The PDK used here is ASAP7 with modified .lib files: the timing, capacitance and power values were changed, while the .lef, .gds and wire RC files are unchanged. All results below are for the modified .lib, and differ from what the original PDK gives.

$ cat src/rtl/serial_divider.sv
// Bit-serial restoring divider: DW-bit dividend by VW-bit divisor, one quotient bit per clock.
// Shares the Start/Done/Busy handshake of the companion serial multiplier.
module serial_divider #(
   parameter int DW = 8,
   parameter int VW = 4
) (
   input  logic          clk,
   input  logic          rst_n,
   input  logic          Start,
   input  logic [DW-1:0] P,
   input  logic [VW-1:0] B,
   output logic [DW-1:0] Q,
   output logic [VW-1:0] R,
   output logic          Done,
   output logic          Busy,
   output logic          DivZero
);

   localparam int CW = $clog2(DW + 1);

   typedef enum logic [1:0] {IDLE, CALC, FIN} state_t;

   state_t        state_q, state_d;
   logic [DW-1:0] dq_q, dq_d;      // dividend shifts out the top, quotient bits enter the bottom
   logic [VW-1:0] dvs_q, dvs_d;
   logic [VW-1:0] rem_q, rem_d;
   logic [CW-1:0] cnt_q, cnt_d;
   logic          zero_q, zero_d;
   logic [DW-1:0] q_q, q_d;
   logic [VW-1:0] r_q, r_d;
   logic          done_q, done_d;
   logic          busy_q, busy_d;
   logic          dz_q, dz_d;

   logic [VW:0]   shifted;
   logic [VW+1:0] trial;
   logic          borrow;
   logic [VW:0]   rem_step;
   logic [DW-1:0] dq_step;

   // One restoring step; the extra top bit of trial is the borrow.
   always_comb begin
      shifted  = {rem_q, dq_q[DW-1]};
      trial    = {1'b0, shifted} - {2'b00, dvs_q};
      borrow   = trial[VW+1];
      rem_step = borrow ? shifted : trial[VW:0];
      dq_step  = {dq_q[DW-2:0], ~borrow};
   end

   always_comb begin
      state_d = state_q;
      dq_d    = dq_q;
      dvs_d   = dvs_q;
      rem_d   = rem_q;
      cnt_d   = cnt_q;
      zero_d  = zero_q;
      q_d     = q_q;
      r_d     = r_q;
      done_d  = 1'b0;
      busy_d  = busy_q;
      dz_d    = dz_q;
      case (state_q)
         IDLE: begin
            if (Start) begin
               dq_d    = P;
               dvs_d   = B;
               rem_d   = '0;
               cnt_d   = CW'(DW);
               zero_d  = (B == '0);
               busy_d  = 1'b1;
               state_d = CALC;
            end
         end
         CALC: begin
            if (zero_q) begin
               // Divide-by-zero spends its single busy cycle here without touching the datapath.
               q_d     = '1;
               r_d     = '0;
               dz_d    = 1'b1;
               done_d  = 1'b1;
               busy_d  = 1'b0;
               zero_d  = 1'b0;
               state_d = FIN;
            end else begin
               dq_d  = dq_step;
               rem_d = rem_step[VW-1:0];
               cnt_d = cnt_q - CW'(1);
               if (cnt_q == CW'(1)) begin
                  q_d     = dq_step;
                  r_d     = rem_step[VW-1:0];
                  dz_d    = 1'b0;
                  done_d  = 1'b1;
                  busy_d  = 1'b0;
                  state_d = FIN;
               end
            end
         end
         FIN: begin
            state_d = IDLE;
         end
         default: begin
            state_d = IDLE;
         end
      endcase
   end

   always_ff @(posedge clk or negedge rst_n) begin
      if (!rst_n) begin
         state_q <= IDLE;
         dq_q    <= '0;
         dvs_q   <= '0;
         rem_q   <= '0;
         cnt_q   <= '0;
         zero_q  <= 1'b0;
         q_q     <= '0;
         r_q     <= '0;
         done_q  <= 1'b0;
         busy_q  <= 1'b0;
         dz_q    <= 1'b0;
      end else begin
         state_q <= state_d;
         dq_q    <= dq_d;
         dvs_q   <= dvs_d;
         rem_q   <= rem_d;
         cnt_q   <= cnt_d;
         zero_q  <= zero_d;
         q_q     <= q_d;
         r_q     <= r_d;
         done_q  <= done_d;
         busy_q  <= busy_d;
         dz_q    <= dz_d;
      end
   end

   assign Q       = q_q;
   assign R       = r_q;
   assign Done    = done_q;
   assign Busy    = busy_q;
   assign DivZero = dz_q;

endmodule

$ cat config.mk
export PLATFORM = asap7
export DESIGN_NAME = serial_divider
export DESIGN_NICKNAME = d
export VERILOG_FILES = /design/src/rtl/serial_divider.sv
export SDC_FILE = /design/constraint.sdc
export NUM_CORES = 1
export LEC_CHECK = 0
export BC_NLDM_LIB_FILES = /design/modified/asap7sc7p5t_AO_RVT_FF_nldm_211120.lib /design/modified/asap7sc7p5t_INVBUF_RVT_FF_nldm_220122.lib /design/modified/asap7sc7p5t_OA_RVT_FF_nldm_211120.lib /design/modified/asap7sc7p5t_SIMPLE_RVT_FF_nldm_211120.lib /design/modified/asap7sc7p5t_SEQ_RVT_FF_nldm_220123.lib
export BUFFER_PORTS_ARGS = -buffer_cell BUFx4_ASAP7_75t_R
export CORE_AREA = 1.5 1.5 13.6 7.8
export CORNER = BC
export DETAILED_ROUTE_END_ITERATION = 16
export DIE_AREA = 0 0 15.1 9.3
export GPL_ROUTABILITY_DRIVEN = 0
export SLEW_MARGIN = 30
export SYNTH_ARGS = -nofsm -noshare
export SYNTH_HDL_FRONTEND = slang
export SYNTH_SLANG_ARGS = --single-unit
$ cat constraint.sdc
# times in ps, capacitances in fF
create_clock -name clk -period 420 [get_ports clk]
set_input_delay 42 -clock clk [delete_from_list [all_inputs] [get_ports clk]]
set_output_delay 42 -clock clk [all_outputs]
set_load 5 [all_outputs]
$ cat asap7_excerpts/config.mk
# Some lines of asap7/config.mk
# The design's config.mk overrides what is set with ?=.
export DONT_USE_CELLS          = *x1p*_ASAP7* *xp*_ASAP7*
export DONT_USE_CELLS          += SDF* ICG*
export PLACE_DENSITY ?= 0.60
export MIN_ROUTING_LAYER       ?= M2
export MIN_CLK_ROUTING_LAYER   ?= M4
export MAX_ROUTING_LAYER       ?= M7
$ cat asap7_excerpts/tech.lef
# Some lines of asap7/lef/asap7_tech_1x_201209.lef
LAYER M2
  TYPE ROUTING ;
  DIRECTION HORIZONTAL ;
  WIDTH 0.018 ;
  PITCH 0.045 0.036 ;
END M2
LAYER M3
  TYPE ROUTING ;
  DIRECTION VERTICAL ;
  PITCH 0.036 ;
  WIDTH 0.018 ;
END M3
LAYER M4
  TYPE ROUTING ;
  DIRECTION HORIZONTAL ;
  PITCH 0.048 ;
  WIDTH 0.024 ;
END M4
LAYER M5
  TYPE ROUTING ;
  DIRECTION VERTICAL ;
  PITCH 0.048 ;
  WIDTH 0.024 ;
END M5
LAYER M6
  TYPE ROUTING ;
  DIRECTION HORIZONTAL ;
  PITCH 0.064 ;
  WIDTH 0.032 ;
END M6
LAYER M7
  TYPE ROUTING ;
  DIRECTION VERTICAL ;
  PITCH 0.064 ;
  WIDTH 0.032 ;
  TYPE ROUTING ;
  DIRECTION VERTICAL ;
END M7
# Some lines of asap7/lef/asap7sc7p5t_28_R_1x_220121a.lef
SITE asap7sc7p5t
  CLASS CORE ;
  SIZE 0.054 BY 0.270 ;
END asap7sc7p5t
$ cat asap7_excerpts/setRC.tcl
# Some lines of asap7/setRC.tcl
# kohm/um and fF/um, for estimates until the routed wires are extracted.
set_layer_rc -layer M2 -resistance 4.62311E-02 -capacitance 1.84542E-01
set_layer_rc -layer M3 -resistance 3.63251E-02 -capacitance 1.53955E-01
set_layer_rc -layer M4 -resistance 2.03083E-02 -capacitance 1.89434E-01
set_layer_rc -layer M5 -resistance 1.93005E-02 -capacitance 1.71593E-01
set_layer_rc -layer M6 -resistance 1.18619E-02 -capacitance 1.76146E-01
set_layer_rc -layer M7 -resistance 1.25311E-02 -capacitance 1.47030E-01
set_wire_rc -signal -resistance 3.23151E-02 -capacitance 1.73323E-01
set_wire_rc -clock -resistance 5.13971E-02 -capacitance 1.44549E-01
$ cat asap7_excerpts/modified/cells.lib
/* modified .lib: these are not the original PDK's values */
/* Excerpt of the modified library that the flow read. Cells: for some kinds of gate, the type with
   the most total area after synthesis of run 1. It also covers part of the worst setup path after
   synthesis of run 1. Some of that path's arcs have their delay table, with only the index points
   near the path's slews and loads. Further tables are examples, with their first few index points
   only. All files have the units and conditions of the first. Everything else is left out. */
/* /design/modified/asap7sc7p5t_AO_RVT_FF_nldm_211120.lib (modified) */
library (asap7sc7p5t_AO_RVT_FF_nldm_211120) {
  delay_model : table_lookup;
  capacitive_load_unit (1,ff);
  leakage_power_unit : "1pW";
  time_unit : "1ps";
  voltage_unit : "1V";
  nom_voltage : 0.77;
  lu_table_template (delay_template_7x7_x1) {
    variable_1 : input_net_transition;
    variable_2 : total_output_net_capacitance;
  }
  power_lut_template (power_template_7x7_x1) {
    variable_1 : input_transition_time;
    variable_2 : total_output_net_capacitance;
  }
  cell (AO21x1_ASAP7_75t_R) {
    area : 0.08748;
    leakage_power () {
      value : 192.735;
    }
    pin (Y) {
      direction : output;
      function : "(A1 * A2) + (B)";
      timing () {
        related_pin : "A1";
        timing_sense : positive_unate;
        timing_type : combinational;
        cell_rise (delay_template_7x7_x1) {
          index_1 ("5, 10, 20");
          index_2 ("0.72, 1.44, 2.88");
          values ( \
            "16.7355, 19.8228, 25.3527", \
            "17.9271, 21.0195, 26.542", \
            "19.9001, 23.049, 28.6303" \
          );
        }
      }
      internal_power () {
        related_pin : "B";
        when : "(!A1 * !A2)";
        rise_power (power_template_7x7_x1) {
          index_1 ("5, 10, 20");
          index_2 ("0.72, 1.44, 2.88");
          values ( \
            "0.125809, 0.131727, 0.13686", \
            "0.119768, 0.124638, 0.129951", \
            "0.116231, 0.120646, 0.126256" \
          );
        }
      }
    }
    pin (A1) {
      direction : input;
      capacitance : 0.669609;
    }
    pin (A2) {
      direction : input;
      capacitance : 0.684907;
    }
    pin (B) {
      direction : input;
      capacitance : 0.68522;
    }
  }
}
/* /design/modified/asap7sc7p5t_INVBUF_RVT_FF_nldm_220122.lib (modified) */
library (asap7sc7p5t_INVBUF_RVT_FF_nldm_211120) {
  lu_table_template (delay_template_7x7_x1) {
    variable_1 : input_net_transition;
    variable_2 : total_output_net_capacitance;
  }
  power_lut_template (power_template_7x7_x1) {
    variable_1 : input_transition_time;
    variable_2 : total_output_net_capacitance;
  }
  cell (BUFx12f_ASAP7_75t_R) {
    area : 0.26244;
    pin (Y) {
      direction : output;
      function : "A";
      timing () {
        related_pin : "A";
        timing_sense : positive_unate;
        timing_type : combinational;
        cell_rise (delay_template_7x7_x1) {
          index_1 ("10, 20");
          index_2 ("5.76, 11.52");
          values ( \
            "23.6564, 26.9588", \
            "28.0854, 31.4259" \
          );
        }
      }
    }
    pin (A) {
      direction : input;
      capacitance : 2.41963;
    }
  }
  cell (BUFx3_ASAP7_75t_R) {
    area : 0.08748;
    leakage_power () {
      value : 268.758;
    }
    pin (Y) {
      direction : output;
      function : "A";
    }
    pin (A) {
      direction : input;
      capacitance : 0.644967;
    }
  }
  cell (INVx1_ASAP7_75t_R) {
    area : 0.04374;
    leakage_power () {
      value : 78.9312;
    }
    pin (Y) {
      direction : output;
      function : "!A";
      timing () {
        related_pin : "A";
        timing_sense : negative_unate;
        timing_type : combinational;
        cell_rise (delay_template_7x7_x1) {
          index_1 ("5, 10, 20");
          index_2 ("0.72, 1.44");
          values ( \
            "7.77357, 10.7294", \
            "9.98574, 13.2463", \
            "13.1164, 17.4474" \
          );
        }
      }
      internal_power () {
        related_pin : "A";
        rise_power (power_template_7x7_x1) {
          index_1 ("5, 10");
          index_2 ("0.72, 1.44, 2.88");
          values ( \
            "0.167042, 0.172038, 0.176137", \
            "0.160833, 0.163839, 0.166883" \
          );
        }
      }
    }
    pin (A) {
      direction : input;
      capacitance : 0.772599;
    }
  }
}
/* /design/modified/asap7sc7p5t_OA_RVT_FF_nldm_211120.lib (modified) */
library (asap7sc7p5t_OA_RVT_FF_nldm_211120) {
  lu_table_template (delay_template_7x7_x1) {
    variable_1 : input_net_transition;
    variable_2 : total_output_net_capacitance;
  }
  cell (OA21x2_ASAP7_75t_R) {
    area : 0.10206;
    leakage_power () {
      value : 241.522;
    }
    pin (Y) {
      direction : output;
      function : "(A1 * B) + (A2 * B)";
      timing () {
        related_pin : "A1";
        timing_sense : positive_unate;
        timing_type : combinational;
        cell_rise (delay_template_7x7_x1) {
          index_1 ("5, 10");
          index_2 ("1.44, 2.88");
          values ( \
            "20.8297, 24.2", \
            "22.7761, 26.1471" \
          );
        }
      }
    }
    pin (A1) {
      direction : input;
      capacitance : 0.754396;
    }
    pin (A2) {
      direction : input;
      capacitance : 0.791158;
    }
    pin (B) {
      direction : input;
      capacitance : 0.776312;
    }
  }
}
/* /design/modified/asap7sc7p5t_SIMPLE_RVT_FF_nldm_211120.lib (modified) */
library (asap7sc7p5t_SIMPLE_RVT_FF_nldm_250407) {
  lu_table_template (delay_template_7x7) {
    variable_1 : input_net_transition;
    variable_2 : total_output_net_capacitance;
  }
  cell (AND3x1_ASAP7_75t_R) {
    area : 0.08748;
    cell_leakage_power : 87.6959;
    leakage_power () {
      value : 87.6959;
    }
    pin (Y) {
      direction : output;
      function : "(A * B * C)";
      timing () {
        related_pin : "A";
        timing_sense : positive_unate;
        timing_type : combinational;
        cell_rise (delay_template_7x7) {
          index_1 ("5, 10, 20");
          index_2 ("0.72, 1.44");
          values ( \
            "28.7016, 33.3663", \
            "30.9897, 35.6285", \
            "35.5254, 40.1885" \
          );
        }
      }
    }
    pin (A) {
      direction : input;
      capacitance : 0.803586;
    }
    pin (B) {
      direction : input;
      capacitance : 0.75331;
    }
    pin (C) {
      direction : input;
      capacitance : 0.793863;
    }
  }
  cell (FAx1_ASAP7_75t_R) {
    area : 0.20412;
    cell_leakage_power : 226.871;
    leakage_power () {
      value : 226.871;
    }
    pin (CON) {
      direction : output;
      function : "(!A * !B) + (!A * !CI) + (!B * !CI)";
      timing () {
        related_pin : "A";
        timing_sense : negative_unate;
        timing_type : combinational;
        cell_rise (delay_template_7x7) {
          index_1 ("5, 10, 20");
          index_2 ("0.72, 1.44, 2.88");
          values ( \
            "19.2432, 24.4216, 34.6647", \
            "21.0985, 26.2944, 36.5679", \
            "24.4926, 29.6882, 39.9876" \
          );
        }
      }
    }
    pin (SN) {
      direction : output;
      function : "(A * B * !CI) + (A * !B * CI) + (!A * B * CI) + (!A * !B * !CI)";
    }
    pin (A) {
      direction : input;
      capacitance : 1.87982;
    }
    pin (B) {
      direction : input;
      capacitance : 2.06262;
    }
    pin (CI) {
      direction : input;
      capacitance : 1.51919;
    }
  }
  cell (NAND2x1_ASAP7_75t_R) {
    area : 0.08748;
    cell_leakage_power : 115.376;
    leakage_power () {
      value : 115.376;
    }
    pin (Y) {
      direction : output;
      function : "(!A) + (!B)";
      timing () {
        related_pin : "B";
        timing_sense : negative_unate;
        timing_type : combinational;
        cell_rise (delay_template_7x7) {
          index_1 ("20, 40, 80");
          index_2 ("0.72, 1.44");
          values ( \
            "14.4665, 18.4896", \
            "19.1948, 24.4656", \
            "26.2794, 33.2196" \
          );
        }
      }
    }
    pin (A) {
      direction : input;
      capacitance : 1.39188;
    }
    pin (B) {
      direction : input;
      capacitance : 1.39391;
    }
  }
  cell (NOR2x1_ASAP7_75t_R) {
    area : 0.08748;
    cell_leakage_power : 122.481;
    leakage_power () {
      value : 122.481;
    }
    pin (Y) {
      direction : output;
      function : "(!A * !B)";
      timing () {
        related_pin : "A";
        timing_sense : negative_unate;
        timing_type : combinational;
        cell_rise (delay_template_7x7) {
          index_1 ("5, 10");
          index_2 ("0.72, 1.44, 2.88");
          values ( \
            "9.40427, 12.0226, 17.1436", \
            "11.0935, 13.7954, 18.942" \
          );
        }
      }
    }
    pin (A) {
      direction : input;
      capacitance : 1.18749;
    }
    pin (B) {
      direction : input;
      capacitance : 1.20357;
    }
  }
  cell (OR2x6_ASAP7_75t_R) {
    area : 0.17496;
    cell_leakage_power : 691.912;
    leakage_power () {
      value : 691.912;
    }
    pin (Y) {
      direction : output;
      function : "(A) + (B)";
      timing () {
        related_pin : "A";
        timing_sense : positive_unate;
        timing_type : combinational;
        cell_rise (delay_template_7x7) {
          index_1 ("10, 20, 40");
          index_2 ("2.88, 5.76, 11.52");
          values ( \
            "22.6435, 25.2532, 29.6516", \
            "26.8241, 29.4193, 33.7934", \
            "33.0236, 35.7279, 40.1779" \
          );
        }
      }
    }
    pin (A) {
      direction : input;
      capacitance : 0.990534;
    }
    pin (B) {
      direction : input;
      capacitance : 0.986307;
    }
  }
  cell (TIEHIx1_ASAP7_75t_R) {
    area : 0.04374;
    cell_leakage_power : 1.6778;
    leakage_power () {
      value : 1.6778;
    }
    pin (H) {
      direction : output;
      function : "1";
    }
  }
  cell (XNOR2x2_ASAP7_75t_R) {
    area : 0.16038;
    cell_leakage_power : 213.024;
    leakage_power () {
      value : 213.024;
    }
    pin (Y) {
      direction : output;
      function : "(A * B) + (!A * !B)";
    }
    pin (A) {
      direction : input;
      capacitance : 1.27704;
    }
    pin (B) {
      direction : input;
      capacitance : 1.19692;
    }
  }
  cell (XOR2x1_ASAP7_75t_R) {
    area : 0.17496;
    pin (Y) {
      direction : output;
      function : "(A * !B) + (!A * B)";
      timing () {
        related_pin : "B";
        timing_sense : non_unate;
        timing_type : combinational;
        cell_fall (delay_template_7x7) {
          index_1 ("20, 40, 80");
          index_2 ("0.72, 1.44, 2.88");
          values ( \
            "16.3191, 19.9434, 26.0151", \
            "20.4973, 25.1587, 33.0863", \
            "25.6768, 31.7532, 41.9914" \
          );
        }
      }
    }
    pin (A) {
      direction : input;
      capacitance : 2.00653;
    }
    pin (B) {
      direction : input;
      capacitance : 2.00237;
    }
  }
}
/* /design/modified/asap7sc7p5t_SEQ_RVT_FF_nldm_220123.lib (modified) */
library (asap7sc7p5t_SEQ_RVT_FF_nldm_220123) {
  lu_table_template (delay_template_7x7) {
    variable_1 : input_net_transition;
    variable_2 : total_output_net_capacitance;
  }
  power_lut_template (passive_power_template_7x1) {
    variable_1 : input_transition_time;
  }
  cell (DFFASRHQNx1_ASAP7_75t_R) {
    area : 0.37908;
    leakage_power () {
      value : 265.033;
    }
    pin (QN) {
      direction : output;
      function : "IQN";
      timing () {
        related_pin : "CLK";
        timing_sense : non_unate;
        timing_type : rising_edge;
        cell_rise (delay_template_7x7) {
          index_1 ("5, 10");
          index_2 ("0.72, 1.44, 2.88");
          values ( \
            "44.3327, 48.571, 55.5665", \
            "46.1508, 50.4012, 57.4001" \
          );
        }
      }
    }
    pin (CLK) {
      direction : input;
      capacitance : 0.538373;
      internal_power () {
        when : "(!D * !RESETN * !SETN * !QN)";
        rise_power (passive_power_template_7x1) {
          index_1 ("5, 10, 20");
          values ( \
            "0.331155, 0.326363, 0.321722" \
          );
        }
      }
    }
    pin (D) {
      direction : input;
      capacitance : 0.667069;
    }
    pin (RESETN) {
      direction : input;
      capacitance : 0.859113;
    }
    pin (SETN) {
      direction : input;
      capacitance : 1.24597;
    }
    ff (IQN,IQNN) {
      clear : "!SETN";
      clocked_on : "CLK";
      next_state : "!D";
      preset : "!RESETN";
    }
  }
}
Results with the modified .lib:
* Word level (Yosys, flattened, before mapping)
Index checks and enable logic that the tools add are counted.
** Cells by class
- $add $sub $neg :: 2
- Equal/unequal tests :: 5
- Muxes and demuxes :: 28
- Bitwise operators :: 1
- Reductions and logical operators :: 10
** Operators by type and width (count)
- 8-bit two-way mux :: 4
- 4-bit two-way mux :: 7
- 4-bit case mux with 2 select lines :: 2
- 8-bit case mux with 2 select lines :: 1
- 1-bit two-way mux :: 8
- 2-bit AND reduction :: 4
- 2-bit two-way mux :: 3
- 3-bit AND reduction :: 2
- 5-bit by 4-bit subtractor with 6-bit output :: 1
- 4-bit by 1-bit equality test with 1-bit output (second input constant) :: 1
- 4-bit logical NOT :: 1
- 2-bit inequality test (second input constant) :: 2
- 1-bit case mux with 2 select lines :: 2
- 2-bit case mux with 2 select lines :: 1
- 2-bit nonzero test :: 2
- 4-bit by 1-bit subtractor with 4-bit output (second input constant) :: 1
- 3-bit inequality test (second input constant) :: 1
- 2-bit by 1-bit equality test with 1-bit output (second input constant) :: 1
- 2-bit logical NOT :: 1
- 1-bit NOT :: 1
** Storage, ports and cells
- Register bits after elaboration :: 38
- Output and inout port bits :: 15

* Depth between registers and ports, before layout
Gate-level depths: netlist of run 1.
- Word-level depth :: 4
- Gate-level depth with buffers :: 8

* Worst setup path after synthesis of run 1
OpenSTA, ideal clock, no wires.
- Path kind :: reg-to-reg
- Start point :: register zero_q
- End point :: register cnt_q[3]
- Library setup time :: 21.1 ps
- Data arrival time :: 295.3 ps
- Required time :: 398.9 ps
- Path slack :: 103.6 ps
- Stages on the path, launching flop included :: 9
- Buffers on the path :: 3
- Cell sequence :: DFFASRHQNx1 BUFx6f AND3x1 BUFx6f OR2x6 BUFx12f AND4x2 XOR2x1 NAND2x1
** Between the ends
- Longest elaborated chain between the ends :: 2
** RTL lines
- from (decl) :: RTL line 28 : logic zero_q, zero_d;
- from (signal assigned) :: RTL line 126 : zero_q <= zero_d;
- 2-bit inequality test (no source line)
- 3-bit AND reduction (no source line)
- to (signal assigned) :: RTL line 125 : cnt_q <= cnt_d;
- to (decl) :: RTL line 27 : logic [CW-1:0] cnt_q, cnt_d;
Every way passes these cells.
A chain may end at the register's enable or synchronous reset.

* Final worst setup path of run 1
- Start point :: register cnt_q[0]
- End point :: register q_q[0], in the netlist Q[0]
** Between the ends
- Longest elaborated chain between the ends :: 3
** RTL lines
- 4-bit by 1-bit equality test with 1-bit output :: RTL line 88 : if (cnt_q == CW'(1)) begin
- 2-bit nonzero test (no source line)
- 2-bit AND reduction (no source line)
- to (signal assigned) :: RTL line 127 : q_q <= q_d;
- to (decl) :: RTL line 29 : logic [DW-1:0] q_q, q_d;
Every way passes these cells.

* The excerpt's cells in the synthesized netlist of run 1
** Instances and area
- DFFASRHQNx1 :: count 38, area 14.405 um2
- AO21x1 :: count 18, area 1.575 um2
- INVx1 :: count 34, area 1.487 um2
- NAND2x1 :: count 13, area 1.137 um2
- AND3x1 :: count 11, area 0.962 um2
- OA21x2 :: count 8, area 0.816 um2
- BUFx3 :: count 4, area 0.350 um2
- NOR2x1 :: count 4, area 0.350 um2
- XNOR2x2 :: count 2, area 0.321 um2
- BUFx12f :: count 1, area 0.262 um2
- FAx1 :: count 1, area 0.204 um2
- OR2x6 :: count 1, area 0.175 um2
- XOR2x1 :: count 1, area 0.175 um2
- TIEHIx1 :: count 1, area 0.044 um2
- types not in the excerpt (21) :: count 53, area 6.182 um2
- total :: count 190, area 28.446 um2

* Cell delays on the worst setup path before layout of run 1
OpenSTA, ideal clock, no wires.
** Start of the path
- Path kind :: reg-to-reg
- Launch clock arrival :: 0.0 ps
** Arcs
- DFFASRHQNx1 :: timing arc CLK->QN, edge in and out rise->rise, input slew 0.0 ps, load capacitance 1.24 fF, cell delay 45.6 ps
- BUFx6f :: timing arc A->Y, edge in and out rise->rise, input slew 20.5 ps, load capacitance 6.89 fF, cell delay 31.4 ps
- AND3x1 :: timing arc A->Y, edge in and out rise->rise, input slew 18.9 ps, load capacitance 1.24 fF, cell delay 38.4 ps
- BUFx6f :: timing arc A->Y, edge in and out rise->rise, input slew 22.3 ps, load capacitance 8.94 fF, cell delay 33.9 ps
- OR2x6 :: timing arc A->Y, edge in and out rise->rise, input slew 22.6 ps, load capacitance 2.42 fF, cell delay 27.2 ps
- BUFx12f :: timing arc A->Y, edge in and out rise->rise, input slew 10.8 ps, load capacitance 9.35 fF, cell delay 26.1 ps
- AND4x2 :: timing arc D->Y, edge in and out rise->rise, input slew 16.3 ps, load capacitance 2.75 fF, cell delay 54.7 ps
- XOR2x1 :: timing arc B->Y, edge in and out rise->fall, input slew 29.9 ps, load capacitance 1.39 fF, cell delay 22.2 ps
- NAND2x1 :: timing arc B->Y, edge in and out fall->rise, input slew 27.4 ps, load capacitance 0.67 fF, cell delay 15.9 ps
** At the end point
- Data arrival time :: 295.3 ps
- Required time :: 398.9 ps
- Path slack :: 103.6 ps

Results with the modified .lib:
==> impl_results.md, run 1 <==
* Outcome: completed
* Nets at about 280
* DR iter-0 viols at 42
* Fmax at between 2000 and 3000 MHz
* Final worst slack at ~84 ps
* Total Routing Usage GR at 5.17%
* Vias post-DR at 1982
* Area of the mapped netlist at between 20 and 30 um^2
* Lkg Pwr at around 30 nW
* Setup violators final at 0
* Largest net degree at the start of global routing at 39
* Most frequent CP cell: INVx1
* Hold Path Stages at 3
* Worst R2R Start: cnt_q[0]
* P_int at roughly 430 uW
* Tightest Pin Transition at between 100 and 150 ps
* Seq/Total Area, Yosys at roughly half
* R2r setup slk at between 80 and 90 ps
* Normalized max-slew margin at between 50% and 60%
* Die X at roughly 15 um
* Die height at about 9.3 um
* PwrDens at roughly 23000 nW/um^2
* Chain of cells forming the critical path: INVx1 > AND4x1 > NAND2x1 > AND2x2 > INVx1 > OA22x2
* Crit. End Element: register
* CP max FO at 11
* Fin crit period at around 340 ps
* VDD IR-drop max at 5870 uV
* Depth of the most critical reg-to-reg path at 6
* Data arrival, critical path at ~400 ps
* Ys Warns at 1
* Pre-antenna DRT Iters at 2
* TNS Setup at 0 ps
* Detailed Route WL at 567 um
* Post-CTS setup buffer count at 0
* Worst clock skew at about 4.3 ps
* Site Rows at 22
* Layout cell share with drive strength beyond 1 at 26.9%
* Final hold vios at 0
* Clk sinks at 38
* Port buffer count at 29
* CTS max path bufs at 2
* Pre-CTS setup slack at between 80 and 90 ps
* Number of global-route vias before repair at about 1800
* Fin area at ~34 um^2
* Number of distinct library cells after synthesis at 35
* Share of power burned in registers at 36.1%
* CTS tree: done
* Clk Latency, worst-skew pair at about 80 ps
* Layout area overhead at 20.9%
* Post-DRT Antenna Nets at 0
* Worst-path clk slew at between 20 and 30 ps
* Final core occ at about half
* IO Pins at 30
* Clock tree root buffer cell: BUFx4
* Starting Density at roughly 40%
* Crit path kind: reg2reg
* Vias per inst at approximately 6.5
* Comb pwr share at roughly 56%
* R2r endpoint: Q[0]
* Startpoint types: register
* Sw frac at roughly 46%
* Crit path required time at between 400 and 500 ps
* Maxcap violations at 0
* Synth Instances at 190
* CP peak stage delay at about 70 ps
* Power share of the clock group at 8.2%
* Hold Path Sink: zero_q
* Hpwl dp at ~440 um
* Net Sw Power at ~370 uW
* Global-route wire length before repair at 917 um
* Slowest cell on the critical path: DFFASRHQNx1
* Yosys reg bits at 38
* Grt total ovfl at 0
* Period utilization at about four fifths
* Core ar. at between 70 and 80 um^2
* N_diodes at 0
* Hold_ws at 5.12 ps
* DRC at 0
* Hold Startpoint: B[2]
* Hold/Removal Path Class: in2reg
* Slew Viols, Final at 0
* Avg Cell Area, Syn at approximately 0.15 um^2
* H-tree levels at 2
* Inserted Clock Buffers at 5
* RSZ-0062 raised after global routing: no
* Die area at 140 um^2
* Avg WL per Cell at 1.87 um
* Area post-placement at between 30 and 40 um^2
## per-layer routing
metal | wire length (um) | share of wire (%) | up-vias | global-route usage (%)
M1 | - | - | 735 | -
M2 | 240 | 42 | 1109 | 12.4
M3 | 252 | 44 | 114 | 9.06
M4 | 50 | 8.8 | 24 | 1.84
M5 | 24 | 4.2 | 0 | 2.13
M6 | 0 | 0 | 0 | 0
M7 | 0 | 0 | - | 0
## state kept, by name (all words and copies together), names as in the netlist
signal	cells
Q	8
dq_q	8
R	4
cnt_q	4
dvs_q	4
rem_q	4
state_q	2
Busy	1
DivZero	1
Done	1
zero_q	1
## cell type report
| type | count | area (um^2) |
|---|---|---|
| tie cells | 38 | 1.66 |
| well taps | 44 | 1.28 |
| flip-flops and latches | 38 | 14.4 |
| clock inverters | 2 | 0.117 |
| inverters | 35 | 1.55 |
| clock buffers | 5 | 0.510 |
| multi-input cells | 107 | 11.4 |
| fillers | 383 | 37.1 |
| repair buffers | 35 | 3.46 |
## stage by stage
step                total power [mW]  cells
floorplan                      0.675    227
global placement               0.740    295
detailed placement             0.741    295
CTS                            0.805    304
global route                   0.832    304
finish                         0.801    304
## placed cells by master (no fill, tap or decap)
cell and count:
AOI211x1 1, AO221x1 3, AND4x2 1, BUFx3 4, FAx1 1, XOR2x1 1, XNOR2x2 2, OR4x1 1
AO22x1 1, AND3x1 11, OA211x2 3, OR2x6 1, OR3x1 1, DFFASRHQNx1 38, INVx2 3, TIEHIx1 38
OA21x2 8, OA22x2 1, XOR2x2 1, NOR2x1 4, AOI22x1 5, AO21x1 18, OAI21x1 4, AND2x2 9
OR2x2 1, OAI22x1 2, NAND2x1 13, INVx1 34, OR5x1 1, AO32x1 8, AND4x1 1, BUFx2 2
BUFx4 34, AOI21x1 4
## logic make-up after synthesis
group | synth area share (%)
AO/OA/AOI/OAI | 22.9
XOR/XNOR | 2.31
adder cells (fa/ha/maj) | 0.718
buffers and inverters | 9.12
flip-flops | 50.6
other | 0.154
AND/OR/NAND/NOR | 14.1
## power groups by stage
stage | registers (mW) | clock network (mW) | logic [mW]
floorplan | 0.281 | 0 | 0.394
global placement | 0.294 | 0 | 0.446
detailed placement | 0.293 | 0 | 0.447
CTS | 0.289 | 0.0668 | 0.449
global route | 0.294 | 0.0708 | 0.468
finish | 0.289 | 0.0660 | 0.446
## synthesized netlist by cell type (all sizes together)
library cell | count | area share, %
OR4 | 1 | 0.36
OR2 | 2 | 0.92
AND4 | 2 | 0.77
XNOR2 | 2 | 1.1
AND3 | 11 | 3.4
OAI21 | 4 | 1.6
OA21 | 8 | 2.9
FA | 1 | 0.72
OAI22 | 2 | 1.0
AOI21 | 4 | 1.6
AO32 | 8 | 3.3
OA22 | 1 | 0.51
AOI22 | 5 | 2.6
DFFASRHQN | 38 | 51
NOR2 | 4 | 1.2
AO21 | 18 | 5.5
NAND2 | 13 | 4.0
XOR2 | 2 | 1.2
INV | 35 | 5.4
AO221 | 3 | 1.5
OA211 | 3 | 1.2
AND2 | 9 | 2.8
BUF | 9 | 3.7
AOI211 | 1 | 0.62
TIEHI | 1 | 0.15
OR3 | 1 | 0.31
AO22 | 1 | 0.46
OR5 | 1 | 0.41
## what timing repair did
| item | CTS | global route |
|---|---|---|
| hold endpoints to repair | 39 | 0 |
| resized for setup | 0 | 0 |
| hold buffers | 2 | 0 |
## critical path: cells and delay by family, from the launching register on
kind | cells | cell delay, ps
buffers and inverters | 2 | 69
and+or+nand+nor | 3 | 146
AOI/OAI and AO/OA | 1 | 34
DFF | 1 | 70
## worst max path at each step
stage,slack [ps],from,endpoint,cells after the start
2_1_floorplan,104,zero_q,cnt_q[3],8
3_3_place_gp,97,cnt_q[0],Q[0],6
3_5_place_dp,89,cnt_q[0],Q[0],6
4_1_cts,85,cnt_q[0],Q[0],6
5_1_grt,73,cnt_q[0],Q[0],6
6_report,84,cnt_q[0],Q[0],6
(Power assumes the default switching activity.)
==> run 2: changes to the inputs <==
==> constraint.sdc (replaced) <==
# times in ps, capacitances in fF
create_clock -name clk -period 320 [get_ports clk]
set_input_delay 32 -clock clk [delete_from_list [all_inputs] [get_ports clk]]
set_output_delay 32 -clock clk [all_outputs]
set_load 5 [all_outputs]
Results with the modified .lib:
==> run 2 against run 1 <==
Compared with the run above:
- largest power group unchanged
- flip-flop and latch count did not move
- cell area is 3.1% higher
- hold slack got worse by 5.3 ps
- combinational power rose by 36%
- wire length shrank 2.5%
- cell count up 3.9%
- highest routed layer unchanged
- clock power increased by 49%
- setup slack worse by 63 ps
- the flow now finishes with violations (negative hold slack)
- sequential share of layout area decreased by 1.2 points
- core utilization grew 1.5 points
==> impl_results.md, run 2 (same netlist as run 1, synthesis figures left out) <==
* Final core occ at 49.5%
* Crit path max-delay family: simple AND/OR/NAND/NOR gates
* # placed instances at between 300 and 400
* Layer with the highest usage: M2
* CP Buf/Inv Count at 3
* Pre-antenna DRT Iters at 4
* Clock tree root buffer cell: BUFx4
* Most frequent cells in the layout: DFFASRHQNx1 (38), TIEHIx1 (38), INVx1 (34), BUFx4 (34), AO21x1 (18)
* M3 Use GR at a little under a tenth
* N_diodes at 0
* Final worst slack at about 22 ps
* Avg WL per Cell at between 1.5 and 2 um
* Core ar. at 71.5 um^2
* Starting Density at 39.8%
* Grt total ovfl at 0
* Hold_ws at -0.203 ps
* Worst clock skew at between 4 and 5 ps
* Global-route wire length before repair at between 900 and 1000 um
* PwrDens at just over 30000 nW/um^2
* DRC at 0
* Vias per inst at between 6 and 7
* M2 global-route usage at around an eighth
* Port buffer count at 29
* Grt M4 use at under 10%
* Post-CTS setup buffer count at 0
* Vias post-DR at about 2000
* Startpoint types: register
* Tightest Pin Transition at 138 ps
* Normalized max-slew margin at about 57%
* DR iter-0 viols at 48
* Largest net degree at the start of global routing at 39
* TNS Setup at 0 ps
* Fin crit period at just under 300 ps
* Crit path required time at roughly 380 ps
* Slowest cell on the critical path: DFFASRHQNx1
* Total Routing Usage GR at between 5 and 6%
* Failing checks: negative hold slack
* Fin area at ~35 um^2
* CTS tree: done
* Die X at roughly 15 um
* Chain of cells forming the critical path: AND3x1 > BUFx3 > INVx1 > OR5x1 > OAI21x1 > BUFx2
* CP max FO at 11
* CP peak stage delay at slightly above 70 ps
* Die height at between 9 and 10 um
* Clk Latency, worst-skew pair at 78 ps
* Post-DRT Antenna Nets at 0
* Crit path kind: reg2reg
* Nets at approximately 290
* Worst-path clk slew at between 30 and 40 ps
* # hold bufs at CTS at 4
* Data arrival, critical path at 361 ps
* IO Pins at 30
* Lkg Pwr at around 31 nW
* Inserted Clock Buffers at 5
* Post-CTS resize count at 0
* Period utilization at 93.2%
* Hpwl dp at ~430 um
* Layout area overhead at 24.5%
* CTS max path bufs at 2
* Area post-placement at ~34 um^2
* Final std cells w/o fill at 316
* RSZ-0062 raised after global routing: no
* Outcome: complete, but fails checks
* Slew Viols, Final at 0
* Fmax at 3350 MHz
* Number of fill cells in the layout at approximately 400
* Maxcap violations at 0
* Layout cell share with drive strength beyond 1 at a little under a third
* Final hold vios at 1
* Setup violators final at 0
* Crit. End Element: register
* VDD IR-drop max at about 6800 uV
* Pre-CTS setup slack at between 20 and 30 ps
* Site Rows at 22
* Clk sinks at 38
* Detailed Route WL at roughly 550 um
* Die area at 140 um^2
* Hold/Removal Path Class: in2async
* H-tree levels at 2
* Number of global-route vias before repair at approximately 1900
run 2: layout make-up:
cell class | count | area [um^2] | area share [%]
Tap cell | 44 | 1.28 | 3.62
Clock buffer | 6 | 0.627 | 1.77
Inverter | 35 | 1.55 | 4.36
Sequential cell | 38 | 14.4 | 40.7
Clock inverter | 2 | 0.146 | 0.412
Tie cell | 38 | 1.66 | 4.69
Timing Repair Buffer | 46 | 4.36 | 12.3
Multi-Input combinational cell | 107 | 11.4 | 32.2
run 2: routing by layer:
metal / vias to the layer above / wire (um) / share of wire (%)
M1: 758 / - / -
M2: 1142 / 234 / 42
M3: 85 / 257 / 46
M4: 20 / 42 / 7.6
M5: 0 / 19 / 3.4
M6: 0 / 0 / 0
M7: - / 0 / 0
run 2: stage by stage:
step	hold WS, ps	total power, mW
final	-0.203	1.07
after global routing	2.91	1.11
after CTS	0.312	1.08
after detailed placement	49.4	0.982
after global placement	49.0	0.976
after floorplan	11.7	0.886
run 2: worst register-to-register path, stage delays in order (launching register included):
cell	delay, ps
DFFASRHQNx1	71
AND3x1	49
BUFx3	46
INVx1	20
OR5x1	58
OAI21x1	12
BUFx2	28
run 2: where the power goes:
group	total, mW	internal (mW)	switching (mW)	leakage (nW)
sequential	0.370	0.294	0.0759	6.17
combinational	0.605	0.257	0.348	24.0
clock	0.0983	0.0318	0.0665	1.20
run 2: path summary, 6_finish.rpt:
kind	from	endpoint	slack (ps)	cells after the start
worst max-delay path	state_q[1]	zero_q	22	6
worst min-delay path	rst_n	cnt_q[2]	-0.2	2
worst max register to register	state_q[1]	zero_q	22	6
worst min register to register	Q[2]	Q[2]	49	1
max in group asynchronous	rst_n	dq_q[6]	281	2
min in group clk	P[7]	dq_q[7]	5	3
==> run 3: changes to the inputs <==
--- a/config.mk
+++ b/config.mk
@@ -12,6 +12,7 @@
 export DETAILED_ROUTE_END_ITERATION = 16
 export DIE_AREA = 0 0 15.1 9.3
 export GPL_ROUTABILITY_DRIVEN = 0
+export GPL_TIMING_DRIVEN = 0
 export SLEW_MARGIN = 30
 export SYNTH_ARGS = -nofsm -noshare
 export SYNTH_HDL_FRONTEND = slang
Results with the modified .lib:
==> run 3 against run 2 <==
Compared with the run above:
- the run now ends clean
- wire length rose by 1.4%
- largest cell class unchanged
- via count up 1.3%
- critical path type unchanged
- core utilization up 1.6 points
- largest power group unchanged
==> impl_results.md, run 3 (same netlist as run 1, synthesis figures left out) <==
* M3 wire len at between 200 and 300 um
* DR iter-0 viols at 31
* Hold Startpoint: P[5]
* Tightest Pin Transition at approximately 130 ps
* Clk sinks at 38
* Lkg Pwr at ~34 nW
* Net Sw Power at ~500 uW
* Hold/Removal Path Class: in2reg
* Comb pwr share at 57.3%
* Startpoint types: register
* Detailed Route WL at around 560 um
* Worst-path clk slew at around 35 ps
* R2r setup slk at 8 ps
* CTS max path bufs at 2
* Largest net degree at the start of global routing at 39
* Site Rows at 22
* Fin area at 36.6 um^2
* TNS Setup at 0 ps
* Normalized max-slew margin at roughly three fifths
* Core ar. at a little over 70 um^2
* WL M2 at approximately 240 um
* Setup violators final at 0
* N_diodes at 0
* Share of power burned in registers at around 34%
* Final core occ at 51.1%
* Crit. End Element: register
* Avg WL per Cell at 1.73 um
* Starting Density at roughly two fifths
* Crit path kind: reg2reg
* Slew Viols, Final at 0
* Inserted Clock Buffers at 5
* Clk Latency, worst-skew pair at ~79 ps
* Clock tree root buffer cell: BUFx4
* Hold Path Stages at 4
* Number of global-route vias before repair at about 1900
* Grt total ovfl at 0
* Worst clock skew at 4.33 ps
* Layout cell share with drive strength beyond 1 at around 33%
* Maxcap violations at 0
* H-tree levels at 2
* Vias post-DR at 2031
* R2r endpoint: R[0]
* Period utilization at between 90% and 100%
* Depth of the most critical reg-to-reg path at 7
* Global-route wire length before repair at approximately 920 um
* Sw frac at a little under half
* Die area at roughly 140 um^2
* Area post-placement at 34.3 um^2
* CP max FO at 10
* DRC at 0
* Final hold vios at 0
* Fmax at about 3200 MHz
* Hpwl dp at around 410 um
* Layout area overhead at 28.5%
* Outcome: completed
* Pre-antenna DRT Iters at 2
* IO Pins at 30
* Crit path required time at a little under 400 ps
* PwrDens at approximately 30000 nW/um^2
* Hold_ws at a little over 7 ps
* WL M4 at between 40 and 50 um
* Power share of the clock group at a little under a tenth
* Vias per inst at about 6.2
* Number of fill cells in the layout at about 390
* Final std cells w/o fill at around 330
* Fin crit period at slightly above 300 ps
* Die height at about 9.3 um
* Post-DRT Antenna Nets at 0
* CTS tree: done
* Total Routing Usage GR at under 10%
* P_int at around 600 uW
* Worst R2R Start: cnt_q[0]
* Data arrival, critical path at between 300 and 400 ps
* VDD IR-drop max at 7840 uV
* # placed instances at 300
* Nets at roughly 300
* RSZ-0062 raised after global routing: yes
* Hold Path Sink: dq_q[5]
* Die X at around 15 um
* Port buffer count at 29
* Most frequent cells in the layout: DFFASRHQNx1 (38), TIEHIx1 (38), INVx1 (34), BUFx4 (34), AO21x1 (18)
==> run 3: changes by cell type in the layout (fill, tap and decap cells not counted), sizes merged <==
cell / previous run / this run
BUF: 52 / 60
INV: 37 / 38
==> run 3: cell type report <==
cell class	instances	area (um^2)	share of cell area [%]
Buffer	8	0.962	2.63
Timing Repair Buffer	47	4.42	12.1
Clock inverter	3	0.248	0.678
Sequential cell	38	14.4	39.4
Inverter	35	1.55	4.23
Multi-Input combinational cell	107	11.5	31.5
Tap cell	44	1.28	3.51
Tie cell	38	1.66	4.55
Clock buffer	5	0.510	1.40
==> run 3: how the worst max path moves through the flow <==
stage                     startpoint  endpoint  slack, ps  cells past startpoint
after floorplan               zero_q  cnt_q[3]          4                      8
after global placement      cnt_q[0]      R[0]        -17                      7
after detailed placement    cnt_q[0]      R[0]        -15                      7
after CTS                 state_q[1]      R[3]        0.8                      7
after global routing        cnt_q[0]      R[0]         -1                      7
final                       cnt_q[0]      R[0]          8                      7
==> run 3: repair_timing <==
| item | 4_1_cts | 5_1_grt |
|---|---|---|
| gates resized for setup | 1 | 3 |
| pin swaps | 0 | 3 |
| setup endpoints to repair | 13 | 10 |
| hold endpoints to repair | 42 | 5 |
| setup buffers | 4 | 6 |
| hold buffers | 6 | 2 |
==> run 3: critical path, stage by stage, from the launching register on <==
cell         delay [ps]
DFFASRHQNx1          59
INVx1                20
AND4x1               46
BUFx4f               40
NAND2x1              21
AND2x2               41
BUFx4f               40
AO32x1               40
==> run 3: power groups by stage <==
stage,registers [mW],clock network (mW),logic [mW]
2_1_floorplan,0.368,0,0.517
6_report,0.369,0.102,0.630
3_3_place_gp,0.376,0,0.600
4_1_cts,0.369,0.103,0.621
3_5_place_dp,0.377,0,0.608
5_1_grt,0.374,0.109,0.663
==> run 3: routing by layer <==
metal / global-route usage (%) / share of wire, % / vias up
M1: - / - / 777
M2: 12.3 / 43 / 1133
M3: 9.36 / 45 / 101
M4: 1.40 / 8.0 / 20
M5: 2.13 / 3.6 / 0
M6: 0 / 0 / 0
M7: 0 / 0 / -
==> run 3: metrics by stage <==
stage               worst slack (ps)  total power, mW
CTS                            0.849             1.09
floorplan                       3.56            0.886
detailed placement             -15.0            0.985
global placement               -16.6            0.977
finish                          8.05             1.10
global route                   -1.01             1.15
